--- src/rtl/uart_tx_core_if.sv ---
// Register-block <-> transmitter handshake and frame-format bundle.
// The register block drives the configuration and the request; the core drives the line and status.
interface uart_tx_if;
    logic [7:0] tx_data;
    logic [1:0] data_bit_num;
    logic       stop_bit_num;
    logic       parity_en;
    logic       parity_type;
    logic       start_tx;
    logic       start_tx_down;
    logic       tx_done;
    logic       tx_busy;
    logic       tx;

    modport master (
        output tx_data, data_bit_num, stop_bit_num, parity_en, parity_type, start_tx,
        input  start_tx_down, tx_done, tx_busy, tx
    );

    modport slave (
        input  tx_data, data_bit_num, stop_bit_num, parity_en, parity_type, start_tx,
        output start_tx_down, tx_done, tx_busy, tx
    );
endinterface

--- src/rtl/uart_tx_core.sv ---
// UART transmitter: latches a byte and frame format on request and serialises
// start / 5..8 data (LSB first) / optional parity / 1..2 stop bits onto tx.
module uart_tx_core #(
    parameter int CLKS_PER_BIT = 868,
    parameter int CNT_W        = 16
) (
    input  logic      clk,
    input  logic      rst_n,
    uart_tx_if.slave  bus
);
    typedef enum logic [2:0] {IDLE, START, DATA, PARITY, STOP} state_e;

    localparam logic [CNT_W-1:0] BIT_LAST = CNT_W'(CLKS_PER_BIT - 1);

    state_e           state_q, state_d;
    logic [CNT_W-1:0] bit_cnt_q, bit_cnt_d;
    logic [2:0]       idx_q, idx_d;
    logic [7:0]       data_q, data_d;
    logic [1:0]       nbits_q, nbits_d;
    logic             stop2_q, stop2_d;
    logic             par_en_q, par_en_d;
    logic             par_type_q, par_type_d;
    logic             tx_q, tx_d;
    logic             done_q, done_d;
    logic             down_q, down_d;
    logic             busy_q, busy_d;

    logic             bit_end;
    logic [2:0]       last_idx;
    logic [7:0]       data_mask;
    logic             par_bit;

    assign bit_end   = (bit_cnt_q == BIT_LAST);
    assign last_idx  = {1'b0, nbits_q} + 3'd4;
    // Unused high bits of the shadow byte must not leak into parity.
    assign data_mask = 8'hFF >> (3'd3 - {1'b0, nbits_q});
    assign par_bit   = (^(data_q & data_mask)) ^ par_type_q;

    always_comb begin
        state_d    = state_q;
        bit_cnt_d  = bit_cnt_q;
        idx_d      = idx_q;
        data_d     = data_q;
        nbits_d    = nbits_q;
        stop2_d    = stop2_q;
        par_en_d   = par_en_q;
        par_type_d = par_type_q;
        tx_d       = tx_q;
        done_d     = done_q;
        down_d     = 1'b0;
        busy_d     = busy_q;

        if (state_q != IDLE)
            bit_cnt_d = bit_end ? '0 : bit_cnt_q + 1'b1;

        case (state_q)
            IDLE: begin
                if (bus.start_tx) begin
                    data_d     = bus.tx_data;
                    nbits_d    = bus.data_bit_num;
                    stop2_d    = bus.stop_bit_num;
                    par_en_d   = bus.parity_en;
                    par_type_d = bus.parity_type;
                    down_d     = 1'b1;
                    done_d     = 1'b0;
                    busy_d     = 1'b1;
                    tx_d       = 1'b0;
                    bit_cnt_d  = '0;
                    idx_d      = '0;
                    state_d    = START;
                end
            end
            START: begin
                if (bit_end) begin
                    tx_d    = data_q[0];
                    idx_d   = '0;
                    state_d = DATA;
                end
            end
            DATA: begin
                if (bit_end) begin
                    if (idx_q == last_idx) begin
                        idx_d = '0;
                        if (par_en_q) begin
                            tx_d    = par_bit;
                            state_d = PARITY;
                        end else begin
                            tx_d    = 1'b1;
                            state_d = STOP;
                        end
                    end else begin
                        idx_d = idx_q + 3'd1;
                        tx_d  = data_q[idx_q + 3'd1];
                    end
                end
            end
            PARITY: begin
                if (bit_end) begin
                    tx_d    = 1'b1;
                    idx_d   = '0;
                    state_d = STOP;
                end
            end
            STOP: begin
                // idx_q counts stop periods already finished within STOP.
                if (bit_end) begin
                    if (idx_q[0] == stop2_q) begin
                        busy_d  = 1'b0;
                        done_d  = 1'b1;
                        idx_d   = '0;
                        state_d = IDLE;
                    end else begin
                        idx_d = 3'd1;
                    end
                end
            end
            default: state_d = IDLE;
        endcase
    end

    always_ff @(posedge clk or negedge rst_n) begin
        if (!rst_n) begin
            state_q    <= IDLE;
            bit_cnt_q  <= '0;
            idx_q      <= '0;
            data_q     <= '0;
            nbits_q    <= '0;
            stop2_q    <= 1'b0;
            par_en_q   <= 1'b0;
            par_type_q <= 1'b0;
            tx_q       <= 1'b1;
            done_q     <= 1'b0;
            down_q     <= 1'b0;
            busy_q     <= 1'b0;
        end else begin
            state_q    <= state_d;
            bit_cnt_q  <= bit_cnt_d;
            idx_q      <= idx_d;
            data_q     <= data_d;
            nbits_q    <= nbits_d;
            stop2_q    <= stop2_d;
            par_en_q   <= par_en_d;
            par_type_q <= par_type_d;
            tx_q       <= tx_d;
            done_q     <= done_d;
            down_q     <= down_d;
            busy_q     <= busy_d;
        end
    end

    assign bus.tx            = tx_q;
    assign bus.tx_done       = done_q;
    assign bus.start_tx_down = down_q;
    assign bus.tx_busy       = busy_q;
endmodule

--- src/flat_wrapper.sv ---
// flat-port wrapper written by rule: the top's interface ports become plain ports
module uart_tx_core_flat 
#(
    parameter int CLKS_PER_BIT = 868,
    parameter int CNT_W        = 16
)
  (clk, rst_n, bus_tx_data, bus_data_bit_num, bus_stop_bit_num, bus_parity_en, bus_parity_type, bus_start_tx, bus_start_tx_down, bus_tx_done, bus_tx_busy, bus_tx);
  uart_tx_if bus_i ();
  input  logic clk;
  input  logic rst_n;
  input wire logic [$bits(bus_i.tx_data)-1:0] bus_tx_data;
  input wire logic [$bits(bus_i.data_bit_num)-1:0] bus_data_bit_num;
  input wire logic [$bits(bus_i.stop_bit_num)-1:0] bus_stop_bit_num;
  input wire logic [$bits(bus_i.parity_en)-1:0] bus_parity_en;
  input wire logic [$bits(bus_i.parity_type)-1:0] bus_parity_type;
  input wire logic [$bits(bus_i.start_tx)-1:0] bus_start_tx;
  output wire logic [$bits(bus_i.start_tx_down)-1:0] bus_start_tx_down;
  output wire logic [$bits(bus_i.tx_done)-1:0] bus_tx_done;
  output wire logic [$bits(bus_i.tx_busy)-1:0] bus_tx_busy;
  output wire logic [$bits(bus_i.tx)-1:0] bus_tx;
  assign bus_i.tx_data = bus_tx_data;
  assign bus_i.data_bit_num = bus_data_bit_num;
  assign bus_i.stop_bit_num = bus_stop_bit_num;
  assign bus_i.parity_en = bus_parity_en;
  assign bus_i.parity_type = bus_parity_type;
  assign bus_i.start_tx = bus_start_tx;
  assign bus_start_tx_down = bus_i.start_tx_down;
  assign bus_tx_done = bus_i.tx_done;
  assign bus_tx_busy = bus_i.tx_busy;
  assign bus_tx = bus_i.tx;
  uart_tx_core #(.CLKS_PER_BIT(CLKS_PER_BIT), .CNT_W(CNT_W)) u_core (.clk(clk), .rst_n(rst_n), .bus(bus_i));
endmodule
--- config.mk ---
export PLATFORM = ihp-sg13g2
export DESIGN_NAME = uart_tx_core_flat
export DESIGN_NICKNAME = d
export VERILOG_FILES = /design/src/rtl/uart_tx_core_if.sv /design/src/rtl/uart_tx_core.sv /design/src/flat_wrapper.sv
export SDC_FILE = /design/constraint.sdc
export NUM_CORES = 1
export LEC_CHECK = 0
export BUFFER_PORTS_ARGS = -buffer_cell sg13g2_buf_2
export CAP_MARGIN = 20
export CORE_MARGIN = 18
export CORE_UTILIZATION = 40
export DETAILED_ROUTE_END_ITERATION = 10
export PLACE_DENSITY = 0.72
export SETUP_SLACK_MARGIN = 0.2
export SLEW_MARGIN = 5
export SYNTH_ARGS = -nofsm -noshare
export SYNTH_HDL_FRONTEND = slang
export SYNTH_SLANG_ARGS = --single-unit
--- constraint.sdc ---
create_clock -name clk -period 1.2 [get_ports clk]
set_input_delay 0.06 -clock clk [delete_from_list [all_inputs] [get_ports clk]]
set_output_delay 0.06 -clock clk [all_outputs]
set_load 0.03 [all_outputs]
==> qor.csv, run 1 <==
metric,value,unit
outcome,"finished, violations left",
violations,negative setup slack,
synth.cell_area,3966,µm²
num_antenna_cells,0,
synth-seq-cells,39,
min_path_type,input port to flop,
required,1.29,ns
io_buffers,19,
setup.worst_path.start_class,flop,
setup_violations,2,
cpLargestDelayFamily,simple AND/OR/NAND/NOR gates,
htree_levels,3,
vias,1938,
tapCellCount,0,
multi_input_area,1903,µm²
drt_first_pass_iters,4,
hold-path-cell-count,2,
die_h,135.6,µm
routedWlPerCell,22.53,µm
syn_inst,235,
cts-buffers-inserted,9,
track_usage,5.617,%
ys_seq_area_share,48.17,%
r2r_end,u_core.state_q[0]$_DFFE_PN0P_,
fin_crit_sh,102.8,%
synth_cell_types,33,
cts_sinks,39,
peakVddDrop,4.716,mV
crit_fanout,4,
layout_commonest_cell,buf_1,
yosysWarningCount,1,
p_leak,330.6,nW
grt_pass1_wl,11380,µm
drt.antenna.violating_nets,0,
grt_pass1_vias,1937,
mostFrequentLayoutCells,"45 x buf_1, 38 x o21ai_1, 35 x buf_2",
worst-slew-pin-transition,0.2476,ns
path_class,flop to flop,
drv_fanout,0,
coreArea,9718,µm²
clk_pin_slew_worst_paths,0.05,ns
seq_area,1932,µm²
placement.cell_area,4248,µm²
stdcell_area,4933,µm²
drive_above_1_share,27.16,%
p_per_area,488.6,nW/µm²
drv_cap,0,
max_slew_margin,90.12,%
crit_chain,"nor4_2, and4_2, and2_2, a21oi_2, or3_1, o21ai_1",
ctsRootBufferMaster,buf_4,
place.gp.congestion,0.4776,
fin_nets,335,
drt-initial-drc-count,93,
fin_crit,1.234,ns
total_power,2.410,mW
hold_violations,0,
routed_wl,7301,µm
critPathSlowestCell,and4_2,
max_clock_freq,810.6,MHz
path_buf_inv,0,
worst_r2r_path_depth,6,
clk_latency,0.23,ns
fp-row-count,26,
die_w,135.6,µm
io-pin-count,20,
drc,0,
drv_slew,0,
grt_overflow,0,
syn_avg_cell_area,16.88,µm²
initial_core_util,40.81,%
worstSetupEndpointType,flop,
rrSetupSlack,-0.03,ns
rsz0062_at_grt,true,
die-area,18380,µm²
dp_hpwl,4915,µm
fillCellCount,557,
cp.arrival,1.32,ns
rr_startpoint,u_core.bit_cnt_q[11]$_DFF_PN0_,
grt_max_degree,9,
syn_nets,251,
setup_slack,-0.03361,ns
whs_endpoint,u_core.data_q[2]$_DFFE_PN0P_,
area.growth.synth_to_final,24.38,%
vias_per_cell,5.981,
hp-start,bus_tx_data[2],
finClkSkew,0.01132,ns
antenna_found_initial,0,
clock_path_buffers,2,
cts_tree,built,
critical_path.max_stage_delay,0.24,ns
-- how the worst max path moves through the flow --
stage | from | endpoint | slack, ns | cells past startpoint
after floorplan | u_core.bit_cnt_q[11]$_DFF_PN0_ | u_core.state_q[2]$_DFFE_PN0P_ | 0.1 | 7
after global placement | u_core.bit_cnt_q[6]$_DFF_PN0_ | u_core.bus.tx$_DFFE_PN1P_ | 0.04 | 7
after detailed placement | u_core.bit_cnt_q[11]$_DFF_PN0_ | u_core.state_q[2]$_DFFE_PN0P_ | 0.01 | 6
after CTS | u_core.bit_cnt_q[5]$_DFF_PN0_ | u_core.state_q[2]$_DFFE_PN0P_ | 0.02 | 7
after global routing | u_core.bit_cnt_q[5]$_DFF_PN0_ | u_core.state_q[0]$_DFFE_PN0P_ | -0.12 | 6
final | u_core.bit_cnt_q[11]$_DFF_PN0_ | u_core.state_q[0]$_DFFE_PN0P_ | -0.03 | 6
-- worst register-to-register path: stages (launching register included) --
cell      delay (ns)
dfrbpq_2        0.19
nor4_2          0.14
and4_2          0.24
and2_2          0.16
a21oi_2         0.06
or3_1           0.18
o21ai_1         0.12
-- final cells by class --
| cell class | instances | area share [%] |
|---|---|---|
| clock inverter | 1 | 0.1103 |
| multi-input combinational | 175 | 38.58 |
| inverter | 10 | 1.214 |
| timing repair buffer | 84 | 17.40 |
| clock buffer | 15 | 3.531 |
| sequential | 39 | 39.17 |
-- synth_stat cells --
cell type,count,area [µm²]
a21oi_1,12,108.9
buf_4,3,43.55
nand3_1,14,127.0
xor2_1,1,14.52
nand2_2,1,10.89
nand2b_1,10,90.72
inv_4,1,10.89
and4_1,5,72.58
buf_8,4,94.35
a221oi_1,1,14.52
o21ai_1,38,344.7
or3_1,2,25.40
xnor2_1,11,159.7
nor4_1,1,10.89
inv_1,9,48.99
buf_2,1,9.072
nand3b_1,2,25.40
a21o_1,2,25.40
a21oi_2,1,14.52
nor2_1,16,116.1
buf_1,3,21.77
nor3_1,2,18.14
and2_1,8,72.58
a22oi_1,3,32.55
nand4_1,3,32.66
mux2_1,14,254.0
nand2_1,19,137.9
or2_1,1,9.072
and3_1,1,12.70
nor2b_1,4,36.29
nor4_2,2,43.55
dfrbpq_1,39,1911
nor3_2,1,16.33
-- repair_timing --
item / in CTS / in global routing
pin swaps: 27 / 15
hold buffers: 1 / 2
gates resized for setup: 24 / 22
setup buffers: 18 / 11
endpoints found under the hold margin: 1 / 2
setup endpoints to repair: 38 / 37
-- registers in the layout, indices dropped and copies added, names as in the netlist --
signal / cells
u_core.stop2_q: 1
u_core.data_q: 8
u_core.bus.tx: 1
u_core.bus.tx_busy: 1
u_core.bus.start_tx_down: 1
u_core.bus.tx_done: 1
u_core.idx_q: 3
u_core.par_type_q: 1
u_core.state_q: 3
u_core.bit_cnt_q: 16
u_core.par_en_q: 1
u_core.nbits_q: 2
-- cells by family after synthesis --
logic type / Yosys count / synth area share [%]
XOR/XNOR: 12 / 4.392
multiplexers: 14 / 6.405
flip-flops: 39 / 48.17
buffers and inverters: 21 / 5.764
AND/OR/NAND/NOR: 92 / 21.64
AO/OA/AOI/OAI: 57 / 13.63
-- where the power goes --
part / switching (mW) / total (mW) / internal, mW
clock: 0.316 / 0.650 / 0.334
combinational: 0.0236 / 0.0441 / 0.0205
sequential: 0 / 1.72 / 1.72
total: 0.339 / 2.41 / 2.07
-- through the flow --
step	TNS (ns)	hold WS [ns]	utilization, %	instances	worst slack [ns]
detailed placement	0	0.2278	43.71	276	0.01069
global route	-0.8215	0.001281	50.77	324	-0.1239
global placement	0	0.2261	43.71	276	0.04454
floorplan	0	0.1527	-	235	0.09712
finish	-0.05752	0.02170	50.77	324	-0.03361
CTS	0	0.008712	48.06	311	0.01651
-- per-layer routing --
layer / global-route usage, % / vias up / routed length (µm)
Metal4: 0.07778 / 0 / 327
Metal2: 14.54 / 870 / 3809
Metal5: 0 / - / 0
Metal3: 8.562 / 47 / 3163
Metal1: - / 1021 / -
No activity file was read; power rests on OpenSTA's default activity.
==> run 2: changes to the inputs <==
GPL_TIMING_DRIVEN = 0   (was default)
==> run 2 against run 1 <==
The flow still finishes with violations (negative setup slack). Global-route usage increased by 0.27 points. Critical path type unchanged. Largest cell class unchanged. Non-clock buffer count grew 15. Via count increased by 5.2%. Die area did not move.
==> qor.csv, run 2 (same netlist as run 1, synthesis figures left out) <==
metric,value,unit,change
outcome,"finished, violations left",,
violations,negative setup slack,,
cts_tree,built,,
fp-row-count,26,,unchanged
cp_num_cells,7,,+1
cts-buffers-inserted,9,,unchanged
tapCellCount,0,,unchanged
largest_reg_flops,16,,unchanged
routedWlPerCell,23.25,µm,+3.2%
fin_crit,1.244,ns,+0.01013 ns
stdcell_area,5371,µm²,+8.9%
vias_per_cell,6.030,,+0.80%
htree_levels,3,,unchanged
layout_commonest_cell,buf_1,,
drt.antenna.violating_nets,0,,unchanged
r2r_end,u_core.state_q[2]$_DFFE_PN0P_,,
path_class,flop to flop,,
antenna_found_initial,0,,unchanged
mostFrequentLayoutCells,"52 x buf_1, 38 x o21ai_1, 32 x dfrbpq_1",,
cp-endpoint,u_core.state_q[2]$_DFFE_PN0P_,,
vias,2038,,+5.2%
p_per_area,445.0,nW/µm²,-8.9%
drv_fanout,0,,unchanged
drive_above_1_share,27.22,%,+0.058 points
grt_overflow,0,,unchanged
ctsRootBufferMaster,buf_4,,
io_buffers,19,,unchanged
grt_max_degree,9,,unchanged
drc,0,,unchanged
critPathSlowestCell,dfrbpq_1,,
worst_r2r_path_depth,7,,+1
peakVddDrop,4.073,mV,-14%
drt-initial-drc-count,140,,+51%
drv_cap,0,,unchanged
max_clock_freq,804.0,MHz,-0.81%
setup_violations,2,,unchanged
cts_sinks,39,,unchanged
grt_pass1_vias,2029,,+4.7%
clk_pin_slew_worst_paths,0.04,ns,about the same
crit_start,u_core.bit_cnt_q[13]$_DFF_PN0_,,
placement.cell_area,4309,µm²,+1.5%
io-pin-count,20,,unchanged
path_buf_inv,1,,+1
grt_pass1_wl,11970,µm,+5.2%
crit_chain,"nor4_2, and4_1, buf_1, nand2_2, and2_1, or3_1, mux2_1",,
fin_nets,350,,+4.5%
cpLargestDelayFamily,simple AND/OR/NAND/NOR gates,,
num_antenna_cells,0,,unchanged
tns,-0.05801,ns,-0.0004843 ns
hold_violations,0,,unchanged
top_regs,"u_core.bit_cnt_q x16, u_core.data_q x8",,
min_path_type,input port to flop,,
p_leak,319.5,nW,-3.4%
setup_slack,-0.04374,ns,-0.01013 ns
dp_hpwl,4950,µm,+0.73%
coreArea,9718,µm²,unchanged
max_slew_margin,90.14,%,about the same
track_usage,5.888,%,+0.27 points
finClkSkew,0.006068,ns,-0.005256 ns
routed_wl,7859,µm,+7.6%
setup.worst_path.start_class,flop,,
critical_path.max_stage_delay,0.22,ns,-0.02 ns
die_w,135.6,µm,unchanged
rr_startpoint,u_core.bit_cnt_q[13]$_DFF_PN0_,,
fin_crit_sh,103.6,%,+0.84 points
area.growth.synth_to_final,35.41,%,
required,1.31,ns,+0.02 ns
clock_path_buffers,2,,unchanged
initial_core_util,40.81,%,unchanged
largest_register,u_core.bit_cnt_q,,
hold_ws,0.01918,ns,-0.002528 ns
fin_cells,338,,+4.3%
rsz0062_at_grt,true,,
worstSetupEndpointType,flop,,
dp_cells,270,,-2.2%
die-area,18380,µm²,unchanged
clk_latency,0.23,ns,about the same
drt_first_pass_iters,4,,unchanged
cp.arrival,1.35,ns,+0.03 ns
place.gp.congestion,0.4714,,-1.3%
die_h,135.6,µm,unchanged
worst-slew-pin-transition,0.2473,ns,-0.0003459 ns
rrSetupSlack,-0.04,ns,about the same
crit_fanout,5,,+1
drv_slew,0,,unchanged
-- run 2: worst min-delay path by stage --
stage	start	endpoint	slack (ns)	cells past startpoint
after CTS	bus_data_bit_num[1]	u_core.nbits_q[1]$_DFFE_PN0P_	0.01	2
after global placement	bus_parity_en	u_core.par_en_q$_DFFE_PN0P_	0.22	3
final	bus_data_bit_num[1]	u_core.nbits_q[1]$_DFFE_PN0P_	0.02	2
after global routing	bus_data_bit_num[0]	u_core.nbits_q[0]$_DFFE_PN0P_	0.0003	2
after floorplan	bus_parity_en	u_core.par_en_q$_DFFE_PN0P_	0.15	2
after detailed placement	bus_parity_en	u_core.par_en_q$_DFFE_PN0P_	0.23	3
-- run 2: power by group --
part           switching, mW  internal, mW
combinational         0.0251        0.0170
sequential                 0          1.72
clock                  0.308         0.324
total                  0.333          2.06
-- run 2: area by class of cell --
type                    count  area, µm²
fillers                   502       4347
flip-flops and latches     39       1923
multi-input cells         175       1918
repair buffers             88       1052
plain buffers              11      237.7
clock buffers              14      166.9
inverters                  10      67.13
clock inverters             1      5.443
-- run 2: through the flow --
step                util (%)  total power, mW  setup slack, ns
finish                 55.27            2.390         -0.04374
global route           55.27            2.462          -0.1283
CTS                    52.32            2.405         -0.05228
detailed placement     44.34            1.777          -0.3417
global placement       43.15            1.770          -0.1102
floorplan                  -            1.738          0.09712
-- run 2: layer usage --
metal,vias to the layer above,GRT usage (%),routed length (µm)
Metal5,-,0,15
Metal4,2,0,301
Metal1,1053,-,-
Metal3,58,9.252,3286
Metal2,925,14.96,4256
-- run 2: timing repair --
item / in CTS / in global routing
pin swaps: 26 / 21
hold endpoints to repair: 1 / 0
hold buffers: 1 / 0
resized for setup: 43 / 20
setup endpoints to repair: 39 / 38
setup buffers: 39 / 13
==> run 3: changes to the inputs <==
CTS_BUF_LIST = sg13g2_buf_16   (was default)
==> run 3 against run 2 <==
The run still ends with negative setup slack unresolved. Power increased by 38%. Design area increased by 3.4%. Clock skew decreased by 0.0031 ns. Sequential share of layout area decreased by 1.1 points. Largest power group unchanged. Critical path type unchanged. First-iteration DRC count decreased by 9.3%.
==> qor.csv, run 3 (same netlist as run 1, synthesis figures left out) <==
metric,value,unit,change
clk_pin_slew_worst_paths,0.02,ns,-0.02 ns
finClkSkew,0.002954,ns,-0.003114 ns
largest_reg_flops,16,,unchanged
drv_fanout,0,,unchanged
coreArea,9718,µm²,unchanged
die-area,18380,µm²,unchanged
dp_hpwl,4950,µm,unchanged
cpLargestDelayFamily,simple AND/OR/NAND/NOR gates,,
grt_pass1_vias,1999,,-1.5%
routed_wl,7754,µm,-1.3%
vias,1989,,-2.4%
multi_input_area,1923,µm²,+0.28%
cts-buffers-inserted,9,,unchanged
max_clock_freq,783.0,MHz,-2.6%
initial_core_util,40.81,%,unchanged
stdcell_area,5552,µm²,+3.4%
min_path_type,input port to flop,,
path_class,flop to flop,,
outcome,"finished, violations left",,
setup.worst_path.start_class,flop,,
fin_crit_sh,106.4,%,+2.8 points
path_buf_inv,1,,unchanged
utilization,57.13,%,+1.9 points
antenna_found_initial,0,,unchanged
crit_chain,"nand4_1, nor4_2, buf_1, nand2_2, and2_1, or3_1, mux2_1",,
critical_path.max_stage_delay,0.20,ns,-0.02 ns
tns,-0.1545,ns,-0.09652 ns
tapCellCount,0,,unchanged
peakVddDrop,6.284,mV,+54%
io_buffers,19,,unchanged
cp.arrival,1.32,ns,-0.03 ns
critPathSlowestCell,nand4_1,,
violations,negative setup slack,,
vias_per_cell,6.046,,+0.27%
routedWlPerCell,23.57,µm,+1.4%
area.growth.synth_to_final,39.98,%,
clock_path_buffers,2,,unchanged
drt_first_pass_iters,4,,unchanged
num_antenna_cells,0,,unchanged
cts_hold_buffers,0,,-1
setup_slack,-0.07713,ns,-0.03339 ns
htree_levels,3,,unchanged
io-pin-count,20,,unchanged
drt-initial-drc-count,127,,-9.3%
drv_cap,0,,unchanged
fp-row-count,26,,unchanged
cts_sinks,39,,unchanged
p_per_area,593.9,nW/µm²,+33%
crit_fanout,3,,-2
grt_max_degree,9,,unchanged
ctsRootBufferMaster,buf_16,,
place.gp.congestion,0.4714,,unchanged
grt_overflow,0,,unchanged
dp_slack,-0.3417,ns,unchanged
dp_cells,270,,unchanged
grt_pass1_wl,12100,µm,+1.1%
drc,0,,unchanged
setup_violations,6,,+4
max_slew_margin,89.69,%,-0.45 points
drive_above_1_share,28.27,%,+1.0 points
rsz0062_at_grt,true,,
p_leak,316.0,nW,-1.1%
fin_cells,329,,-2.7%
hold_violations,0,,unchanged
top_regs,"u_core.bit_cnt_q x16, u_core.data_q x8",,
drt.antenna.violating_nets,0,,unchanged
largest_register,u_core.bit_cnt_q,,
layout_commonest_cell,buf_1,,
die_h,135.6,µm,unchanged
mostFrequentLayoutCells,"40 x buf_1, 38 x o21ai_1, 31 x dfrbpq_1",,
seq_area,1925,µm²,about the same
worstSetupEndpointType,flop,,
clk_latency,0.16,ns,-0.07 ns
placement.cell_area,4309,µm²,unchanged
required,1.24,ns,-0.07 ns
die_w,135.6,µm,unchanged
fillCellCount,484,,-3.6%
drv_slew,0,,unchanged
worst-slew-pin-transition,0.2586,ns,+0.01136 ns
fin_crit,1.277,ns,+0.03339 ns
fin_nets,341,,-2.6%
track_usage,5.995,%,+0.11 points
cts_tree,built,,
==> run 3: cell types whose count changed in the layout (fill, tap and decap cells not counted), sizes merged <==
cell | previous run | this run
buf | 112 | 99
dlygate4sd3 | 1 | 0
inv | 11 | 16
==> run 3: report_power, final <==
group,total [mW],switching [mW],internal (mW)
combinational,0.0405,0.0252,0.0152
clock,1.53,0.429,1.10
sequential,1.73,0,1.72
total,3.30,0.455,2.84
==> run 3: routing by layer <==
| layer | wire length, µm | track usage, % | up-vias |
|---|---|---|---|
| Metal4 | 182 | 0 | 0 |
| Metal2 | 4215 | 15.17 | 917 |
| Metal1 | - | - | 1036 |
| Metal5 | 0 | 0 | - |
| Metal3 | 3357 | 9.469 | 36 |
==> run 3: repair_timing <==
action,in CTS,in global routing
resized for setup,44,21
pin swaps,26,19
endpoints found under the hold margin,0,0
setup buffers,33,11
endpoints found under the setup margin,39,38
==> run 3: path summary, 6_finish.rpt <==
| kind | slack [ns] | to | cells after the start | startpoint |
|---|---|---|---|---|
| max | -0.08 | u_core.state_q[2]$_DFFE_PN0P_ | 7 | u_core.bit_cnt_q[6]$_DFF_PN0_ |
| min | 0.06 | u_core.par_en_q$_DFFE_PN0P_ | 3 | bus_parity_en |
| max reg2reg | -0.08 | u_core.state_q[2]$_DFFE_PN0P_ | 7 | u_core.bit_cnt_q[6]$_DFF_PN0_ |
| min reg2reg | 0.29 | u_core.bus.tx$_DFFE_PN1P_ | 2 | u_core.bus.tx$_DFFE_PN1P_ |
| max in group asynchronous | 0.31 | u_core.bit_cnt_q[12]$_DFF_PN0_ | 4 | rst_n |
| min in group asynchronous | 0.29 | u_core.bus.tx_done$_DFFE_PN0P_ | 2 | rst_n |
==> run 3: layout make-up <==
class	instances	area share (%)
buffer	11	4.281
clock buffer	9	7.353
clock inverter	6	0.5882
inverter	10	1.209
multi-input combinational	175	34.64
sequential	39	34.67
timing repair buffer	79	17.25
==> run 3: stage by stage <==
| stage | total power, mW | hold WS [ns] |
|---|---|---|
| final | 3.298 | 0.06333 |
| after global routing | 3.385 | 0.05510 |
| after CTS | 3.325 | 0.04773 |
| after detailed placement | 1.777 | 0.2268 |
| after global placement | 1.770 | 0.2234 |
| after floorplan | 1.738 | 0.1527 |
==> run 3: worst min-delay path, delay by kind of cell <==
kind                   cells  cell delay (ns)
AOI/OAI and AO/OA          1             0.03
buffers and inverters      1             0.06
and+or+nand+nor            1             0.03
